==> src/rtl/mm_mul_pkg.sv <==
// Shared types and constants for the mm_mul matrix-product engine.
//   fp32_t      : raw IEEE-754 binary32 bit pattern
//   FP32_QNAN   : canonical quiet NaN produced by every invalid operation
//   FP32_PZERO  : +0.0, reset value of the accumulator and the result array
//   EXP_BIAS    : binary32 exponent bias
//   state_t     : controller states IDLE / CALC / DONE
package mm_mul_pkg;

  typedef logic [31:0] fp32_t;

  localparam fp32_t FP32_QNAN  = 32'h7FC0_0000;
  localparam fp32_t FP32_PZERO = 32'h0000_0000;
  localparam int    EXP_BIAS   = 127;

  typedef enum logic [1:0] {
    IDLE,
    CALC,
    DONE
  } state_t;

endpackage

==> src/rtl/mm_mul_fp32_mac.sv <==
// fp32_mac: combinational binary32 multiply-accumulate, sum = round(acc + round(a*b)).
// Ports:
//   a, b : multiplicand / multiplier (binary32)
//   acc  : running sum (binary32)
//   sum  : new running sum (binary32)
// Denormals flush to signed zero, overflow saturates to +/-Inf, NaN operands,
// Inf*0 and Inf-Inf give the canonical qNaN, an exact zero sum is +0.0.
// Build option MM_MUL_RNE_EN: defined -> round to nearest, ties to even;
// undefined -> truncate toward zero.
module fp32_mac
  import mm_mul_pkg::*;
(
  input  fp32_t a,
  input  fp32_t b,
  input  fp32_t acc,
  output fp32_t sum
);

`ifdef MM_MUL_RNE_EN
  localparam bit RNE = 1'b1;
`else
  localparam bit RNE = 1'b0;
`endif

  localparam logic signed [9:0] BIAS = 10'(EXP_BIAS);

  // m carries the hidden bit; g is the first dropped bit, st the OR of the rest.
  // Range checks run after rounding so a carry-out can still overflow to Inf.
  function automatic fp32_t round_pack(input logic s, input logic signed [9:0] e,
                                       input logic [23:0] m, input logic g,
                                       input logic st);
    logic [24:0]        mr;
    logic signed [9:0]  er;
    mr = {1'b0, m};
    er = e;
    if (RNE && g && (st || m[0])) mr = mr + 25'd1;
    if (mr[24]) begin
      mr = mr >> 1;
      er = er + 10'sd1;
    end
    if (er >= 10'sd255) return {s, 8'hFF, 23'h0};
    if (er <= 10'sd0)   return {s, 31'h0};
    return {s, er[7:0], mr[22:0]};
  endfunction

  function automatic logic [4:0] lzc27(input logic [26:0] v);
    logic [4:0] z;
    z = 5'd0;
    for (int n = 0; n < 27; n++) if (v[n]) z = 5'(26 - n);
    return z;
  endfunction

  function automatic fp32_t fp_mul(input fp32_t x, input fp32_t y);
    logic              s, x_nan, y_nan, x_inf, y_inf, x_zero, y_zero;
    logic [47:0]       p;
    logic signed [9:0] e;
    s      = x[31] ^ y[31];
    x_nan  = (x[30:23] == 8'hFF) && (x[22:0] != '0);
    y_nan  = (y[30:23] == 8'hFF) && (y[22:0] != '0);
    x_inf  = (x[30:23] == 8'hFF) && (x[22:0] == '0);
    y_inf  = (y[30:23] == 8'hFF) && (y[22:0] == '0);
    x_zero = (x[30:23] == 8'h00);
    y_zero = (y[30:23] == 8'h00);
    if (x_nan || y_nan || (x_inf && y_zero) || (y_inf && x_zero)) return FP32_QNAN;
    if (x_inf || y_inf)   return {s, 8'hFF, 23'h0};
    if (x_zero || y_zero) return {s, 31'h0};
    p = {1'b1, x[22:0]} * {1'b1, y[22:0]};
    e = $signed({2'b00, x[30:23]}) + $signed({2'b00, y[30:23]}) - BIAS;
    // Product of two [1,2) mantissas lies in [1,4): at most one normalising shift.
    if (p[47]) return round_pack(s, e + 10'sd1, p[47:24], p[23], |p[22:0]);
    return round_pack(s, e, p[46:23], p[22], |p[21:0]);
  endfunction

  function automatic fp32_t fp_add(input fp32_t x, input fp32_t y);
    logic              x_nan, y_nan, x_inf, y_inf, swap, sub, sb;
    logic [7:0]        eb, es, d;
    logic [23:0]       mb, ms;
    logic [4:0]        sh, lz;
    logic [53:0]       wide;
    logic [26:0]       sm, n;
    logic [27:0]       r;
    logic signed [9:0] e;
    x_nan = (x[30:23] == 8'hFF) && (x[22:0] != '0);
    y_nan = (y[30:23] == 8'hFF) && (y[22:0] != '0);
    x_inf = (x[30:23] == 8'hFF) && (x[22:0] == '0);
    y_inf = (y[30:23] == 8'hFF) && (y[22:0] == '0);
    if (x_nan || y_nan || (x_inf && y_inf && (x[31] != y[31]))) return FP32_QNAN;
    if (x_inf) return {x[31], 8'hFF, 23'h0};
    if (y_inf) return {y[31], 8'hFF, 23'h0};
    if ((x[30:23] == 8'h00) && (y[30:23] == 8'h00)) return FP32_PZERO;
    if (x[30:23] == 8'h00) return y;
    if (y[30:23] == 8'h00) return x;
    swap = (y[30:0] > x[30:0]);
    sb   = swap ? y[31] : x[31];
    sub  = x[31] ^ y[31];
    eb   = swap ? y[30:23] : x[30:23];
    es   = swap ? x[30:23] : y[30:23];
    mb   = {1'b1, swap ? y[22:0] : x[22:0]};
    ms   = {1'b1, swap ? x[22:0] : y[22:0]};
    d    = eb - es;
    // Align the smaller operand into 24 bits + guard/round/sticky; everything
    // shifted below the sticky position is OR-ed into it.
    sh   = (d > 8'd27) ? 5'd27 : d[4:0];
    wide = {ms, 30'h0} >> sh;
    sm   = {wide[53:28], wide[27] | (|wide[26:0])};
    r    = sub ? ({1'b0, mb, 3'b000} - {1'b0, sm}) : ({1'b0, mb, 3'b000} + {1'b0, sm});
    if (r == '0) return FP32_PZERO;
    e = $signed({2'b00, eb});
    if (r[27]) begin
      n = {r[27:2], r[1] | r[0]};
      e = e + 10'sd1;
    end else begin
      // Large left shifts only occur for d<=1, where no sticky bit was formed.
      lz = lzc27(r[26:0]);
      n  = r[26:0] << lz;
      e  = e - $signed({5'b00000, lz});
    end
    return round_pack(sb, e, n[26:3], n[2], |n[1:0]);
  endfunction

  assign sum = fp_add(acc, fp_mul(a, b));

endmodule

==> src/rtl/mm_mul.sv <==
// mm_mul: sequential binary32 matrix product, result = matrix1 x matrix2,
// one multiply-accumulate per clock through a single fp32_mac.
// Ports:
//   clk     : rising-edge clock
//   rst     : asynchronous active-high reset
//   enable  : start request (level); must drop for a cycle between runs
//   matrix1 : [ROWS1][COLS1] binary32 operand, captured when a run starts
//   matrix2 : [ROWS2][COLS2] binary32 operand, captured when a run starts
//   result  : [ROWS1][COLS2] binary32 product, registered
//   done    : result valid; high from the end of a run until enable drops
// Build option MM_MUL_RNE_EN selects round-to-nearest-even inside fp32_mac
// (default build truncates).
module mm_mul
  import mm_mul_pkg::*;
#(
  parameter int ROWS1 = 4,
  parameter int COLS1 = 4,
  parameter int ROWS2 = 4,
  parameter int COLS2 = 4
) (
  input  logic                                 clk,
  input  logic                                 rst,
  input  logic                                 enable,
  input  logic [ROWS1-1:0][COLS1-1:0][31:0]    matrix1,
  input  logic [ROWS2-1:0][COLS2-1:0][31:0]    matrix2,
  output logic [ROWS1-1:0][COLS2-1:0][31:0]    result,
  output logic                                 done
);

  if (ROWS2 != COLS1) begin : g_dim_check
    $error("mm_mul: ROWS2 must equal COLS1");
  end

  localparam int IW = (ROWS1 > 1) ? $clog2(ROWS1) : 1;
  localparam int JW = (COLS2 > 1) ? $clog2(COLS2) : 1;
  localparam int KW = (COLS1 > 1) ? $clog2(COLS1) : 1;

  state_t                                r_state;
  logic [ROWS1-1:0][COLS1-1:0][31:0]     r_m1;
  logic [ROWS2-1:0][COLS2-1:0][31:0]     r_m2;
  logic [ROWS1-1:0][COLS2-1:0][31:0]     r_result;
  fp32_t                                 r_acc;
  logic [IW-1:0]                         r_i;
  logic [JW-1:0]                         r_j;
  logic [KW-1:0]                         r_k;
  logic                                  r_fin;
  logic                                  r_done;
  fp32_t                                 w_sum;

  fp32_mac u_mac (
    .a   (r_m1[r_i][r_k]),
    .b   (r_m2[r_k][r_j]),
    .acc (r_acc),
    .sum (w_sum)
  );

  // Operand snapshot: plain data, loaded only when a run is accepted.
  always_ff @(posedge clk) begin
    if ((r_state == IDLE) && enable) begin
      r_m1 <= matrix1;
      r_m2 <= matrix2;
    end
  end

  always_ff @(posedge clk or posedge rst) begin
    if (rst) begin
      r_state  <= IDLE;
      r_result <= '0;
      r_done   <= 1'b0;
      r_acc    <= FP32_PZERO;
      r_i      <= '0;
      r_j      <= '0;
      r_k      <= '0;
      r_fin    <= 1'b0;
    end else begin
      case (r_state)
        IDLE: begin
          r_done <= 1'b0;
          if (enable) begin
            r_acc   <= FP32_PZERO;
            r_i     <= '0;
            r_j     <= '0;
            r_k     <= '0;
            r_fin   <= 1'b0;
            r_state <= CALC;
          end
        end
        CALC: begin
          // r_fin spends one extra cycle after the last write so that done
          // rises on edge ROWS1*COLS2*COLS1+1 after the start.
          if (r_fin) begin
            r_state <= DONE;
            r_done  <= 1'b1;
          end else if (r_k == KW'(COLS1 - 1)) begin
            r_result[r_i][r_j] <= w_sum;
            r_acc              <= FP32_PZERO;
            r_k                <= '0;
            if (r_j == JW'(COLS2 - 1)) begin
              r_j <= '0;
              if (r_i == IW'(ROWS1 - 1)) begin
                r_i   <= '0;
                r_fin <= 1'b1;
              end else begin
                r_i <= r_i + IW'(1);
              end
            end else begin
              r_j <= r_j + JW'(1);
            end
          end else begin
            r_acc <= w_sum;
            r_k   <= r_k + KW'(1);
          end
        end
        DONE: begin
          if (!enable) begin
            r_state <= IDLE;
            r_done  <= 1'b0;
          end
        end
        default: r_state <= IDLE;
      endcase
    end
  end

  assign result = r_result;
  assign done   = r_done;

endmodule

==> config.mk <==
export PLATFORM = asap7
export DESIGN_NAME = mm_mul
export DESIGN_NICKNAME = d
export VERILOG_FILES = /design/src/rtl/mm_mul_pkg.sv /design/src/rtl/mm_mul_fp32_mac.sv /design/src/rtl/mm_mul.sv
export SDC_FILE = /design/constraint.sdc
export NUM_CORES = 2
export LEC_CHECK = 0
export ABC_CLOCK_PERIOD_IN_PS = 5530
export BUFFER_PORTS_ARGS = -buffer_cell BUFx2_ASAP7_75t_R
export CELL_PAD_IN_SITES_DETAIL_PLACEMENT = 0
export CELL_PAD_IN_SITES_GLOBAL_PLACEMENT = 2
export CORE_MARGIN = 1
export CORE_UTILIZATION = 41
export CORNER = TC
export CTS_CLUSTER_DIAMETER = 10
export DETAILED_ROUTE_END_ITERATION = 8
export PLACE_DENSITY = 0.87
export SLEW_MARGIN = 10
export SYNTH_ARGS = -nofsm -noshare
export SYNTH_HDL_FRONTEND = slang
export SYNTH_HIERARCHICAL = 1
export SYNTH_MINIMUM_KEEP_SIZE = 0
export SYNTH_SLANG_ARGS = --single-unit
==> constraint.sdc <==
# times in ps, capacitances in fF
create_clock -name clk -period 5530 [get_ports clk]
set_clock_uncertainty 15 [all_clocks]
set_input_delay 1106 -clock clk [delete_from_list [all_inputs] [get_ports clk]]
set_output_delay 1106 -clock clk [all_outputs]
set_load 10 [all_outputs]
[Word-level counts from Yosys, hierarchy flattened]
Index checks and enable logic that the tools add are counted.
Word-level totals
  flip-flop bits (word level): 1578
  latch bits: 0
  bits in writable memories: 0
  memory bits (read-only): 0
  input port bits: 1027
  logic and storage cells: 358
  memories: 0
Cells by class
  $add $sub $neg: 11
  $mul: 1
  divide/modulo/power cells: 0
  $lt $le $gt $ge: 13
  equal/unequal tests: 16
  shifts and indexed selects: 2
  mux-type cells: 208
  bitwise operators: 5
  reductions and logical operators: 47
Operator list (count)
  two-way mux 32 bit: 43
  binary-select mux 128 bit (select 2 bit): 2
  bitwise mux 512 bit: 1
  two-way mux 128 bit: 3
  demux 128 bit (select 2 bit): 1
  two-way mux 5 bit: 36
  binary-select mux 32 bit (select 2 bit): 2
  zero test 23 bit: 4
  nonzero test 23 bit: 4
  two-way mux 1 bit: 85
  two-way mux 10 bit: 8
  demux 32 bit (select 2 bit): 1
  one-hot mux 32 bit (2 select lines): 1
  right shift 54 x 5 -> 54 bit: 1
  multiplier 24 x 24 -> 48 bit: 1
  two-way mux 23 bit: 2
  == test 8 bit, second input constant: 4
  zero test 8 bit: 4
  > comparator 31 bit: 1
  >= comparator 10 x 9 -> 1 bit, second input constant: 3
  less-or-equal comparator 10 x 1 -> 1 bit, second input constant: 3
  adder 27 x 27 -> 28 bit: 1
  zero test 28 bit: 1
  two-way mux 28 bit: 1
  36 further kinds: 90

[Logic depth before layout (Yosys ltp)]
  depth after elaboration: 114
  gate-level depth with buffers: 87
  mapped depth without buffers: 71

[Hierarchy]
The synthesis kept the hierarchy.
Modules (own cells, without submodules)
  mm_mul: instances 1, cells an instance 7665, area each 1026.111 sq um, seq. area each 508.609 sq um
  fp32_mac: instances 1, cells an instance 4698, area each 482.540 sq um, seq. area each 0.000 sq um

[Worst setup path before layout]
Ideal clock, no wire load.
  path type: reg-to-reg
  start: register r_i[0]
  end: register r_result, in the netlist result[310]
  arrival: 2733.9 ps
  setup slack: 2772.3 ps
  stages on the path, launching flop included: 83
  clock period less this slack: 2757.7 ps
  cells stage by stage: DFFASRHQNx1 BUFx2 INVx1 BUFx2 BUFx2 OAI21x1 AO222x2 OA211x2 BUFx2 BUFx2 BUFx2 AND2x2 FAx1 FAx1 INVx1 FAx1 FAx1 INVx1 [... 47 more ...] XNOR2x1 BUFx3 OR4x2 OA33x2 OA21x2 AO21x1 OA211x2 OA211x2 XNOR2x1 OR5x1 OR5x1 AND4x2 BUFx6f AND2x2 AO221x1 BUFx2 OR4x1 OA21x2
Between the ends
  cells in the longest elaborated chain, start to end: 95
  elaborated cells between the ends (all ways): 211
  classes of those cells: add/sub (8); mul (1); order compare (10); eq/ne (3); shift (2); mux (159); bitwise (3); reduce/logical (25)
RTL lines
  start: declaration: RTL line mm_mul.sv:43  | logic [IW-1:0] r_i;
  start signal: assignment: RTL line mm_mul.sv:104  | r_i <= r_i + IW'(1);
  binary-select mux 128 bit (select 2 bit) *: RTL line mm_mul.sv:51  | .a (r_m1[r_i][r_k]),
  two-way mux 128 bit (implied by the code) *: RTL line mm_mul.sv:51
  binary-select mux 32 bit (select 2 bit) *: RTL line mm_mul.sv:51
  two-way mux 32 bit (implied by the code) *: RTL line mm_mul.sv:51
  adder 8 x 8 -> 9 bit: RTL line mm_mul_fp32_mac.sv:68  | e = $signed({2'b00, x[30:23]}) + $signed({2'b00, y[30:23]}) - BIAS;
  subtractor 10 x 8 -> 10 bit: RTL line mm_mul_fp32_mac.sv:68
  adder 10 x 2 -> 10 bit: RTL line mm_mul_fp32_mac.sv:70  | if (p[47]) return round_pack(s, e + 10'sd1, p[47:24], p[23], |p[22:0]);
  less-or-equal comparator 10 x 1 -> 1 bit: RTL line mm_mul_fp32_mac.sv:42  | if (er <= 10'sd0) return {s, 31'h0};
  [... 80 more ...]
  two-way mux 32 bit: RTL line mm_mul_fp32_mac.sv:93  | swap = (y[30:0] > x[30:0]);
  two-way mux 32 bit: RTL line mm_mul_fp32_mac.sv:92  | if (y[30:23] == 8'h00) return x;
  two-way mux 32 bit: RTL line mm_mul_fp32_mac.sv:91  | if (x[30:23] == 8'h00) return y;
  two-way mux 32 bit: RTL line mm_mul_fp32_mac.sv:90  | if ((x[30:23] == 8'h00) && (y[30:23] == 8'h00)) return FP32_PZERO;
  two-way mux 32 bit: RTL line mm_mul_fp32_mac.sv:89  | if (y_inf) return {y[31], 8'hFF, 23'h0};
  two-way mux 32 bit *: RTL line mm_mul_fp32_mac.sv:88  | if (x_inf) return {x[31], 8'hFF, 23'h0};
  via w_sum[22]: RTL line mm_mul.sv:48  | fp32_t w_sum;
  bitwise mux 512 bit *: RTL line mm_mul.sv:95  | r_result[r_i][r_j] <= w_sum;
  end signal: indexed assignment: RTL line mm_mul.sv:95
  end: declaration: RTL line mm_mul.sv:41  | logic [ROWS1-1:0][COLS2-1:0][31:0] r_result;
The timed path passes the listed nets; every way through them passes the cells marked *. The select of a mux whose other input is x is not followed.
A chain may end at the register's enable or synchronous reset.

[Worst setup path after layout]
  start: register r_k[0]
  end: register r_result, in the netlist result[438]
Between the ends
  cells in the longest elaborated chain, start to end: 95
  elaborated cells between the ends (all ways): 216
  classes of those cells: add/sub (8); mul (1); order compare (8); eq/ne (5); shift (2); mux (159); bitwise (3); reduce/logical (30)
RTL lines
  start: declaration: RTL line mm_mul.sv:45  | logic [KW-1:0] r_k;
  start signal: assignment: RTL line mm_mul.sv:111  | r_k <= r_k + KW'(1);
  binary-select mux 128 bit (select 2 bit): RTL line mm_mul.sv:52  | .b (r_m2[r_k][r_j]),
  two-way mux 128 bit (implied by the code): RTL line mm_mul.sv:52
  binary-select mux 32 bit (select 2 bit): RTL line mm_mul.sv:52
  two-way mux 32 bit (implied by the code): RTL line mm_mul.sv:52
  adder 8 x 8 -> 9 bit: RTL line mm_mul_fp32_mac.sv:68
  subtractor 10 x 8 -> 10 bit: RTL line mm_mul_fp32_mac.sv:68
  adder 10 x 2 -> 10 bit: RTL line mm_mul_fp32_mac.sv:70
  less-or-equal comparator 10 x 1 -> 1 bit: RTL line mm_mul_fp32_mac.sv:42
  [... 80 more ...]
  two-way mux 32 bit: RTL line mm_mul_fp32_mac.sv:93
  two-way mux 32 bit: RTL line mm_mul_fp32_mac.sv:92
  two-way mux 32 bit: RTL line mm_mul_fp32_mac.sv:91
  two-way mux 32 bit: RTL line mm_mul_fp32_mac.sv:90
  two-way mux 32 bit: RTL line mm_mul_fp32_mac.sv:89
  two-way mux 32 bit *: RTL line mm_mul_fp32_mac.sv:88
  via w_sum[22]: RTL line mm_mul.sv:48
  bitwise mux 512 bit *: RTL line mm_mul.sv:95
Marked as above.

==> metrics.csv <==
metric;value;unit
status;complete, but fails checks;
diode count;0;
first drt pass iteration count;5;
Critical Path Max Stage Delay;123;ps
Netlist cell types;54;
critical path class;reg -> reg;
final worst path period share;65.1;%
Cells after Synth;12400;
fin crit period;3600;ps
Final TNS setup;0;ps
vias;117000;
CORE AREA;3660;µm²
multi-input combinational cell area;850;µm²
die area;3930;µm²
CP startpoint kind;register;
area grow syn2layout;10.7;%
Iter 0 DRT Violations;3560;
Ys Warns;33;
GPL Wtd Cong;0.622;
Seq/Total Area, Yosys;33.7;%
GR Util All Layers;14.6;%
Chip Height;62.7;µm
ratio of cells with drive above 1 in the final layout;33.2;%
dpl hpwl;37.9;mm
Crit Path Max Fanout;125;
RSZ-0062 raised after global routing;false;
fin. max-slew vios;174;
Max Fclk;0.278;GHz
H-Tree Depth;3;
Buf/Inv on CP;11;
WP data arrival;3700;ps
GR Overflow Total;0;
Hold WC Path Type;reg -> reg;
# DRC;0;
register area;509;µm²
FILL cells;20000;
Crit-path slowest cell;OR3x1;
first-pass GRT wire length;68.3;mm
delay-heaviest family, CP;simple AND/OR/NAND/NOR gates;
post-CTS setup buffers;0;
Die Wd;62.7;µm
Core Rows;224;
Root Buffer;BUFx16f;
max_slew headroom;-38.8;%
drt via density;8.08;
Port Buf Inserts;1539;
TritonCTS Buffers;98;
final hold violation count;0;
post-cts gate resize count;0;
CTS Sinks;1578;
nets;15200;
setup violators final;0;
drt total wl;49.6;mm
vias in the first global route;99600;
Clock Path Buffers;4;
Critical Path RT;5631;ps
ys async rst share;35.1;%
IO Pins;1540;
Post-Syn Area;1510;µm²
#FFs+latches synth;1578;
Post-DRT Antenna Nets;0;
CTS tree;done;
starting density of the core;41.2;%
wire per inst;3.42;µm
clock slew at reported path FFs;17;ps
worst-margin pin slew;444;ps
worst-skew pair later-pin latency;134;ps
predominant post-synthesis flop cell;DFFHQNx1;
maxcap violations;0;
largest net degree at the start of global routing;181;
average size of a mapped cell;0.122;µm²
CTS Hold Buffers Added;0;
CP Capture Type;register;
failing checks;slew limit;
-- cells in the final DEF, fill, tap and decap left out, types with 208 or more instances in the layout --
cell | netlist | routed
OR4x1 | 347 | 347
OA211x2 | 504 | 504
DFFHQNx1 | 1024 | 1024
TIEHIx1 | 1 | 554
AND2x2 | 751 | 751
AO21x1 | 1550 | 1550
OR2x2 | 242 | 242
BUFx2 | 866 | 1549
INVx1 | 1879 | 1875
OA21x2 | 684 | 684
DFFASRHQNx1 | 554 | 554
NAND2x1 | 702 | 702
NOR2x1 | 1183 | 1183
OR3x1 | 208 | 208
FAx1 | 471 | 471
-- Yosys cell counts (all sizes together) (19+ instances only) --
master | n | area share [%]
AND2 | 754 | 4.4
INV | 1880 | 5.5
MAJ | 105 | 0.91
OR2 | 242 | 1.4
NOR2 | 1184 | 6.9
OA31 | 21 | 0.30
OR3 | 209 | 1.2
OA21 | 684 | 4.6
AO222 | 31 | 0.36
AOI21 | 68 | 0.53
AND4 | 92 | 0.62
AOI211 | 23 | 0.27
XOR2 | 96 | 1.0
DFFHQN | 1024 | 20
OA211 | 504 | 3.9
AO221 | 55 | 0.53
OR5 | 19 | 0.15
NOR3 | 20 | 0.21
OA33 | 75 | 0.72
XNOR2 | 195 | 2.1
AOI22 | 20 | 0.19
AO22 | 34 | 0.30
OR4 | 349 | 2.4
AND3 | 136 | 0.79
AO32 | 40 | 0.31
DFFASRHQN | 554 | 14
AO21 | 1551 | 9.0
NAND2 | 702 | 4.1
BUF | 917 | 4.5
OAI21 | 201 | 1.6
FA | 471 | 6.4
-- final timing paths --
path | start | end | slack (ps) | cells past startpoint
min in group asynchronous | rst | result[504]$_DFFE_PP0P_ | 983 | 2
max in group asynchronous | rst | result[72]$_DFFE_PP0P_ | 4202 | 4
min reg2reg | result[483]$_DFFE_PP0P_ | result[483]$_DFFE_PP0P_ | 55 | 2
min | result[483]$_DFFE_PP0P_ | result[483]$_DFFE_PP0P_ | 55 | 2
max | r_k[0]$_DFFE_PP0P_ | result[438]$_DFFE_PP0P_ | 1930 | 72
max reg2reg | r_k[0]$_DFFE_PP0P_ | result[438]$_DFFE_PP0P_ | 1930 | 72
-- flip-flops by register name, summed over array words and instances (netlist names) --
name and cells:
done 1, r_acc 32, r_fin 1, r_i 2, r_j 2, r_k 2, r_m1 512, r_m2 512
r_state 2, result 512
-- per-stage QoR --
| stage | std cells | hold slack (ps) | util, % | cell area [µm²] | worst slack (ps) |
|---|---|---|---|---|---|
| floorplan | 12900 | 53.1 | - | 1530 | 2772 |
| global placement | 14300 | 55.1 | 43.9 | 1610 | 2037 |
| detailed placement | 14300 | 55.2 | 43.9 | 1610 | 2023 |
| CTS | 14500 | 55.2 | 45.4 | 1660 | 2012 |
| global route | 14500 | 57.0 | 45.6 | 1670 | 1852 |
| finish | 14500 | 55.2 | 45.6 | 1670 | 1930 |
-- logic make-up (layout without fill, tap and decap cells) --
| family | count (synthesis) | after routing | share of synthesized area [%] |
|---|---|---|---|
| AO/OA/AOI/OAI | 3383 | 3383 | 23.6 |
| adder cells (fa/ha/maj) | 576 | 576 | 7.29 |
| buffers and inverters | 2797 | 3707 | 9.96 |
| XOR/XNOR | 291 | 291 | 3.10 |
| flip-flops | 1578 | 1578 | 33.7 |
| AND/OR/NAND/NOR | 3737 | 3737 | 22.4 |
| other | 1 | 554 | 0.00290 |
-- worst min-delay path: cells and delay by family (launching register included) --
kind	cells	cell delay, ps
AO/OA/AOI/OAI	1	16
flip-flops	1	59
AND/OR/NAND/NOR	1	11
-- layer usage --
metal  vias to the layer above  global-route usage [%]  wire, µm
M3                        8616                    27.6     22300
M6                           2                 0.00315         4
M4                        1168                    6.20      6990
M5                          14                    4.18      2460
M2                       65600                    33.7     17900
M1                       41700                       -         -
M7                           -                  0.0253         9
-- final cells by class --
| type | instances | share of cell area, % |
|---|---|---|
| multi-input cells | 7987 | 50.9 |
| flip-flops and latches | 1578 | 30.5 |
| repair buffers | 1651 | 7.65 |
| inverters | 1880 | 4.93 |
| clock buffers | 141 | 3.02 |
| tie cells | 554 | 1.45 |
| well taps | 674 | 1.18 |
| clock inverters | 35 | 0.377 |
Power is left out: the tool's default activity adds up to more than one toggle a clock period on the data nets, which glitch-free logic cannot reach.
